$ cat config.mk
export PLATFORM = asap7
export DESIGN_NAME = telemetry_uart
export DESIGN_NICKNAME = d
export VERILOG_FILES = /design/src/rtl/telemetry_pkg.sv /design/src/rtl/uart_tx_byte.sv /design/src/rtl/telemetry_uart.sv
export SDC_FILE = /design/constraint.sdc
export NUM_CORES = 1
export LEC_CHECK = 0
export BUFFER_PORTS_ARGS = -buffer_cell BUFx2_ASAP7_75t_R
export CORE_ASPECT_RATIO = 0.75
export CORE_MARGIN = 0.75
export CORE_UTILIZATION = 50
export CORNER = BC
export DETAILED_ROUTE_END_ITERATION = 12
export PLACE_DENSITY = 0.71
export SLEW_MARGIN = 30
export SYNTH_ARGS = -nofsm -noshare
export SYNTH_HDL_FRONTEND = slang
export SYNTH_HIERARCHICAL = 1
export SYNTH_MINIMUM_KEEP_SIZE = 0
export SYNTH_SLANG_ARGS = --single-unit
$ cat constraint.sdc
# times in ps, capacitances in fF
create_clock -name clk -period 310 [get_ports clk]
set_input_delay 31 -clock clk [delete_from_list [all_inputs] [get_ports clk]]
set_output_delay 31 -clock clk [all_outputs]
set_load 1 [all_outputs]
$ cat src/rtl/telemetry_pkg.sv
// Shared constants, FSM encoding and frame-length helper for the telemetry UART.
package telemetry_pkg;

  localparam logic [7:0] SYNC0 = 8'hA5;
  localparam logic [7:0] SYNC1 = 8'h5A;

  typedef enum logic [2:0] {IDLE, LOAD, START, DATA, STOP, GAP} state_t;

  // Bytes per frame: two sync, count, payload, jack, checksum.
  function automatic int frame_bytes(input int w, input int n_ch);
    return 5 + (n_ch * w) / 8;
  endfunction

endpackage

$ cat src/rtl/uart_tx_byte.sv
// 8N1 byte serializer: start bit, 8 data bits LSB first, stop bit, DIV clocks per bit.
// Ready rises in the last stop-bit clock so a queued byte follows without an idle gap.
module uart_tx_byte #(
  parameter int DIV = 12
) (
  input  logic       clk,
  input  logic       rst_n,
  input  logic       valid_i,
  output logic       ready_o,
  input  logic [7:0] data_i,
  output logic       tx_o
);

  localparam int            TW     = $clog2(DIV);
  localparam logic [TW-1:0] T_LOAD = TW'(DIV - 1);

  logic          r_active;
  logic [TW-1:0] r_timer;
  logic [3:0]    r_bit;
  logic [8:0]    r_shift;
  logic          r_tx;
  logic          w_bit_end;

  assign w_bit_end = (r_timer == '0);
  assign ready_o   = !r_active || (w_bit_end && r_bit == 4'd9);
  assign tx_o      = r_tx;

  // NOTE: state registers use non-blocking assignments so every flop samples pre-edge values.
  always_ff @(posedge clk or negedge rst_n) begin
    if (!rst_n) begin
      r_active <= 1'b0;
      r_timer  <= '0;
      r_bit    <= '0;
      r_shift  <= '0;
      r_tx     <= 1'b1;
    end else if (valid_i && ready_o) begin
      r_active <= 1'b1;
      r_timer  <= T_LOAD;
      r_bit    <= '0;
      r_shift  <= {1'b1, data_i};
      r_tx     <= 1'b0;
    end else if (r_active) begin
      if (!w_bit_end) begin
        r_timer <= r_timer - 1'b1;
      end else if (r_bit == 4'd9) begin
        r_active <= 1'b0;
      end else begin
        r_timer <= T_LOAD;
        r_bit   <= r_bit + 1'b1;
        r_tx    <= r_shift[0];
        r_shift <= {1'b1, r_shift[8:1]};
      end
    end
  end

endmodule

$ cat src/rtl/telemetry_uart.sv
// Snapshots N_CH signed channels plus the jack byte on start_i and streams them as a
// checksummed 8N1 frame: A5 5A CNT payload JACK CHK, followed by a mark gap.
module telemetry_uart
  import telemetry_pkg::*;
#(
  parameter int W        = 16,
  parameter int N_CH     = 4,
  parameter int DIV      = 12,
  parameter int GAP_BITS = 2
) (
  input  logic            clk,
  input  logic            rst_n,
  input  logic            start_i,
  input  logic [N_CH*W-1:0] ch_i,
  input  logic [7:0]      jack_i,
  output logic            tx_o,
  output logic            busy_o,
  output logic            drop_o,
  output logic [7:0]      frame_cnt_o
);

  localparam int NB   = frame_bytes(W, N_CH);
  localparam int BPS  = W / 8;
  localparam int NPAY = N_CH * BPS;
  localparam int IW   = $clog2(NB);
  localparam int TW   = $clog2(GAP_BITS * DIV);

  if (W % 8 != 0 || W < 8 || W > 32) begin : g_bad_w
    $error("telemetry_uart: W must be a multiple of 8 in 8..32");
  end
  if (DIV < 2) begin : g_bad_div
    $error("telemetry_uart: DIV must be at least 2");
  end
  if (N_CH < 1 || N_CH > 8) begin : g_bad_nch
    $error("telemetry_uart: N_CH must be in 1..8");
  end
  if (GAP_BITS < 1) begin : g_bad_gap
    $error("telemetry_uart: GAP_BITS must be at least 1");
  end

  state_t             r_state;
  logic [TW-1:0]      r_timer;
  logic [3:0]         r_bit;
  logic [IW-1:0]      r_idx;
  logic [NPAY*8-1:0]  r_pay;
  logic [7:0]         r_jack;
  logic [7:0]         r_chk;
  logic [7:0]         r_cnt;
  logic               r_busy;

  logic [NPAY*8-1:0]  w_snap;
  logic [IW-1:0]      w_idx;
  logic [7:0]         w_byte;
  logic               w_valid;
  logic               w_ready;
  logic               w_fire;
  logic               w_last;

  // Payload reordered so the first transmitted byte (ch0 MSB) sits at the top.
  for (genvar j = 0; j < NPAY; j++) begin : g_snap
    assign w_snap[(NPAY-1-j)*8 +: 8] = ch_i[(j/BPS)*W + (BPS-1-(j%BPS))*8 +: 8];
  end

  assign w_last  = (r_idx == IW'(NB - 1));
  assign w_idx   = (r_state == LOAD) ? '0 : r_idx + 1'b1;
  assign w_valid = (r_state == LOAD) ||
                   (r_state == STOP && r_timer == '0 && !w_last);
  assign w_fire  = w_valid && w_ready;

  always_comb begin
    // NOTE: default first so every path assigns w_byte and no latch is inferred.
    w_byte = r_pay[NPAY*8-1 -: 8];
    if (w_idx == '0)                w_byte = SYNC0;
    else if (w_idx == IW'(1))       w_byte = SYNC1;
    else if (w_idx == IW'(2))       w_byte = r_cnt;
    else if (w_idx == IW'(NB - 2))  w_byte = r_jack;
    else if (w_idx == IW'(NB - 1))  w_byte = r_chk;
  end

  // NOTE: the snapshot registers are plain flops, so they are reset with everything else.
  always_ff @(posedge clk or negedge rst_n) begin
    if (!rst_n) begin
      r_state <= IDLE;
      r_timer <= '0;
      r_bit   <= '0;
      r_idx   <= '0;
      r_pay   <= '0;
      r_jack  <= '0;
      r_chk   <= '0;
      r_cnt   <= '0;
      r_busy  <= 1'b0;
    end else begin
      case (r_state)
        IDLE: if (start_i) begin
          r_pay   <= w_snap;
          r_jack  <= jack_i;
          r_busy  <= 1'b1;
          r_state <= LOAD;
        end
        LOAD: begin
          r_chk <= '0;
          if (w_ready) begin
            r_state <= START;
            r_timer <= TW'(DIV - 1);
            r_bit   <= '0;
            r_idx   <= '0;
          end
        end
        START, DATA, STOP: begin
          if (r_timer != '0) begin
            r_timer <= r_timer - 1'b1;
          end else if (r_bit != 4'd9) begin
            r_timer <= TW'(DIV - 1);
            r_bit   <= r_bit + 1'b1;
            r_state <= (r_bit == 4'd8) ? STOP : DATA;
          end else if (w_last) begin
            r_timer <= TW'(GAP_BITS * DIV - 1);
            r_state <= GAP;
          end else begin
            r_timer <= TW'(DIV - 1);
            r_bit   <= '0;
            r_idx   <= w_idx;
            r_state <= START;
          end
        end
        GAP: begin
          if (r_timer != '0) begin
            r_timer <= r_timer - 1'b1;
          end else begin
            r_busy  <= 1'b0;
            r_cnt   <= r_cnt + 1'b1;
            r_state <= IDLE;
          end
        end
        default: r_state <= IDLE;
      endcase

      // Checksum covers CNT..JACK; payload advances as each channel byte is handed off.
      if (w_fire && w_idx >= IW'(3) && w_idx <= IW'(NB - 3)) r_pay <= r_pay << 8;
      if (w_fire && w_idx >= IW'(2) && w_idx <= IW'(NB - 2)) r_chk <= r_chk ^ w_byte;
    end
  end

  uart_tx_byte #(
    .DIV (DIV)
  ) u_tx (
    .clk     (clk),
    .rst_n   (rst_n),
    .valid_i (w_valid),
    .ready_o (w_ready),
    .data_i  (w_byte),
    .tx_o    (tx_o)
  );

  assign busy_o      = r_busy;
  assign drop_o      = start_i && r_busy;
  assign frame_cnt_o = r_cnt;

endmodule

==> metrics.md <==
| Metric | Value |
|---|---|
| Die Y | `~14 µm` |
| Pins Over Slew Limit | `0` |
| CP max FO | `56` |
| Syn_area_per_cell | `~0.15 µm²` |
| CTS Buffer Depth | `2` |
| Peak VDD IR | `roughly 5.6 mV` |
| CTS tree | `done` |
| Post-Syn Instances | `~680` |
| Antenna-violating nets left | `0` |
| Root Driver | `BUFx4` |
| Switching pwr | `between 0.3 and 0.4 mW` |
| Number of buffers created by CTS | `17` |
| PortBufs | `85` |
| Final core occ | `63.2%` |
| Yosys cell types | `36` |
| RSZ-0062 raised after global routing | `no` |
| Max Fclk | `between 3000 and 4000 MHz` |
| Least-Margin Pin Slew | `about 140 ps` |
| Final net count | `between 1000 and 1500` |
| Final worst-path cycle share | `about nine tenths` |
| Filler cells | `around 950` |
| Global Route Usage Sum | `about a tenth` |
| Fin crit period | `approximately 280 ps` |
| Clock transition at path regs | `around 13 ps` |
| Die width | `between 15 and 20 µm` |
| Endpoint, Worst Hold | `r_pay[21]$_DFFE_PN0P_` |
| Startpoint Class | `flip-flop` |
| Hold Path Class | `input pin to flip-flop` |
| CTS sink count | `124` |
| FF-to-FF setup slack | `28 ps` |
| PwrDens | `about 9000 mW/mm²` |
| HP Start | `ch_i[37]` |
| Reg2reg path depth | `7` |
| CP endpoint kind | `flip-flop` |
| Worst flop-to-flop path startpoint | `r_state[0]$_DFFE_PN0P_` |
| Largest net degree at the start of global routing | `74` |
| LEAKAGE | `roughly 66 nW` |
| Hold path cells | `4` |
| Worst skew pair latency | `62 ps` |
| Ports | `86` |
| Clock skew | `about 4.3 ps` |
| Vias in the first global route | `6873` |
| First DRT Iteration DRCs | `~270` |
| Multi-input logic area | `42.6 µm²` |
| Top_reg_cell synth | `DFFASRHQNx1` |
| Switching Fraction | `between 20 and 30%` |
| Clock power share | `62.5%` |
| Post-cts sizing count | `0` |
| Register area share after synthesis | `a little under half` |
| Setup tns final | `0 ps` |
| WL/cell | `around 2.0 µm` |
| H-Tree Depth | `4` |
| Part of the power in registers | `a little under a third` |
| # setup viols final | `0` |
| Slew HR | `57.2%` |
| Dpl ws | `40.3 ps` |
| Routed vias | `7479` |
| Global-route wire length before repair | `roughly 3.3 mm` |
| Die area | `243 µm²` |
| Critical path type | `flip-flop to flip-flop` |
| Row count | `44` |
| Combinational share of power | `approximately 6.4%` |
| Diodes inserted | `0` |
| Status | `finished, final reports clean` |
| Max Cap Viol | `0` |
| Synthesis-stage register bit count | `about 120` |
| Vias/cell | `slightly above 7` |
| Drt pass-1 iters | `4` |
| Post-synth ARST share | `100%` |
| Overflow after GRT | `0` |
| Core area | `around 190 µm²` |
| Power Internal | `around 0.77 mW` |
| Dpl hpwl | `between 1 and 1.5 mm` |
| Mapped Area | `roughly 99 µm²` |
| DRC viols | `0` |
| Final wirelength | `2.09 mm` |
| Post-CTS setup buffer count | `0` |
| Crit path setup slack, layout | `approximately 28 ps` |
| Initial Util | `51.4%` |
| Yosys warns | `33` |
| CP required | `357 ps` |
| Reg area | `47.0 µm²` |
| Final hold viol count | `0` |
| CP arrival | `about 330 ps` |
| Layout area overhead | `23.0%` |
| Share of layout cells above drive strength 1 | `between 30% and 40%` |
| Reg-to-reg endpoint | `r_pay[56]$_DFFE_PN0P_` |
| GPL Wtd Cong | `about 0.59` |
## layer usage
| layer | up-vias | global-route usage [%] | part of all wire (%) | wire (µm) |
|---|---|---|---|---|
| M1 | 2762 | - | - | - |
| M2 | 4098 | 26.3 | 38 | 790 |
| M3 | 546 | 19.7 | 47 | 988 |
| M4 | 71 | 3.07 | 12 | 251 |
| M5 | 2 | 2.61 | 2.6 | 54 |
| M6 | 0 | 0 | 0 | 0 |
| M7 | - | 0 | 0 | 0 |
## worst max path at each step
stage          slack [ps]                    end                        start  cells past startpoint
2_1_floorplan          52  r_pay[18]$_DFFE_PN0P_  u_tx/r_timer[0]$_DFFE_PN0P_                      9
3_3_place_gp           42  r_pay[60]$_DFFE_PN0P_       r_state[0]$_DFFE_PN0P_                      7
3_5_place_dp           40  r_pay[39]$_DFFE_PN0P_       r_state[0]$_DFFE_PN0P_                      7
4_1_cts                36  r_pay[60]$_DFFE_PN0P_       r_state[0]$_DFFE_PN0P_                      7
5_1_grt                20  r_pay[56]$_DFFE_PN0P_       r_state[0]$_DFFE_PN0P_                      7
6_report               28  r_pay[56]$_DFFE_PN0P_       r_state[0]$_DFFE_PN0P_                      7
## cell usage in the layout (no fill, tap or decap), drive strengths merged, types with 12 or more instances in the layout
| master | n |
|---|---|
| AND3 | 30 |
| INV | 132 |
| OR3 | 12 |
| XNOR2 | 12 |
| NAND2 | 19 |
| AO21 | 93 |
| TIEHI | 124 |
| OA211 | 18 |
| AO221 | 12 |
| BUF | 193 |
| AND2 | 23 |
| NOR2 | 15 |
| OA21 | 24 |
| AO22 | 58 |
| OR2 | 14 |
| DFFASRHQN | 124 |
| AOI21 | 13 |
## synth_stat cells (11+ instances only)
library cell | instances | area [µm²]
BUFx2 | 20 | 1.46
AND2x2 | 23 | 2.01
AOI21x1 | 13 | 1.52
OR3x1 | 12 | 1.05
AO22x1 | 58 | 7.61
AND3x1 | 27 | 2.36
OA211x2 | 18 | 2.10
AO221x1 | 12 | 1.75
OR4x1 | 11 | 1.12
XNOR2x2 | 11 | 1.76
AO21x2 | 41 | 4.18
AO21x1 | 52 | 4.55
OA21x2 | 24 | 2.45
OAI21x1 | 11 | 1.28
NOR2x1 | 13 | 1.14
INVx1 | 121 | 5.29
OR2x2 | 14 | 1.22
NAND2x1 | 19 | 1.66
DFFASRHQNx1 | 124 | 47.0
## cell type report
type / instances / area share [%]
Clock buffer: 20 / 3.33
Inverter: 123 / 4.46
Clock inverter: 12 / 1.48
Tie cell: 124 / 4.44
Timing Repair Buffer: 173 / 10.7
Tap cell: 88 / 2.10
Sequential cell: 124 / 38.5
Multi-Input combinational cell: 391 / 34.9
## repair_timing
action	in CTS	in global routing
endpoints found under the setup margin	0	0
hold buffers	74	1
hold endpoints to repair	112	1
## logic make-up after synthesis
family / share of synthesized area [%]
compound gates: 28.1
flops: 47.4
buf+inv: 9.57
simple gates: 12.9
xor+xnor: 1.95
other cells: 0.0882
## state kept, by name, indices dropped and copies added, names as in the netlist
signal,cells
u_tx/r_shift,9
r_timer,5
r_jack,8
u_tx/tx_o,1
frame_cnt_o,8
r_chk,8
u_tx/r_bit,4
r_state,3
busy_o,1
u_tx/r_active,1
r_bit,4
r_idx,4
r_pay,64
u_tx/r_timer,4
## worst max-delay path: stages (launching register included)
cell         delay [ps]
DFFASRHQNx1          64
INVx3                17
AND3x4               35
OA21x2               25
AND4x2               31
BUFx3                40
AO22x1               25
AO21x2               13
## power by group through the flow
stage	sequential (mW)	clock (mW)	combinational, mW
floorplan	0.349	0	0.0146
global placement	0.350	0	0.0495
detailed placement	0.350	0	0.0496
CTS	0.341	0.692	0.0691
global route	0.341	0.713	0.0744
finish	0.341	0.687	0.0700
## metrics by stage
step	power, mW	std cells	hold WS [ps]	cell area (µm²)
floorplan	0.364	799	5.21	105
global placement	0.399	948	37.3	111
detailed placement	0.399	948	38.2	111
CTS	1.10	1054	0.444	122
global route	1.13	1055	2.68	122
finish	1.10	1055	4.76	122
No activity file was read; power rests on OpenSTA's default activity.
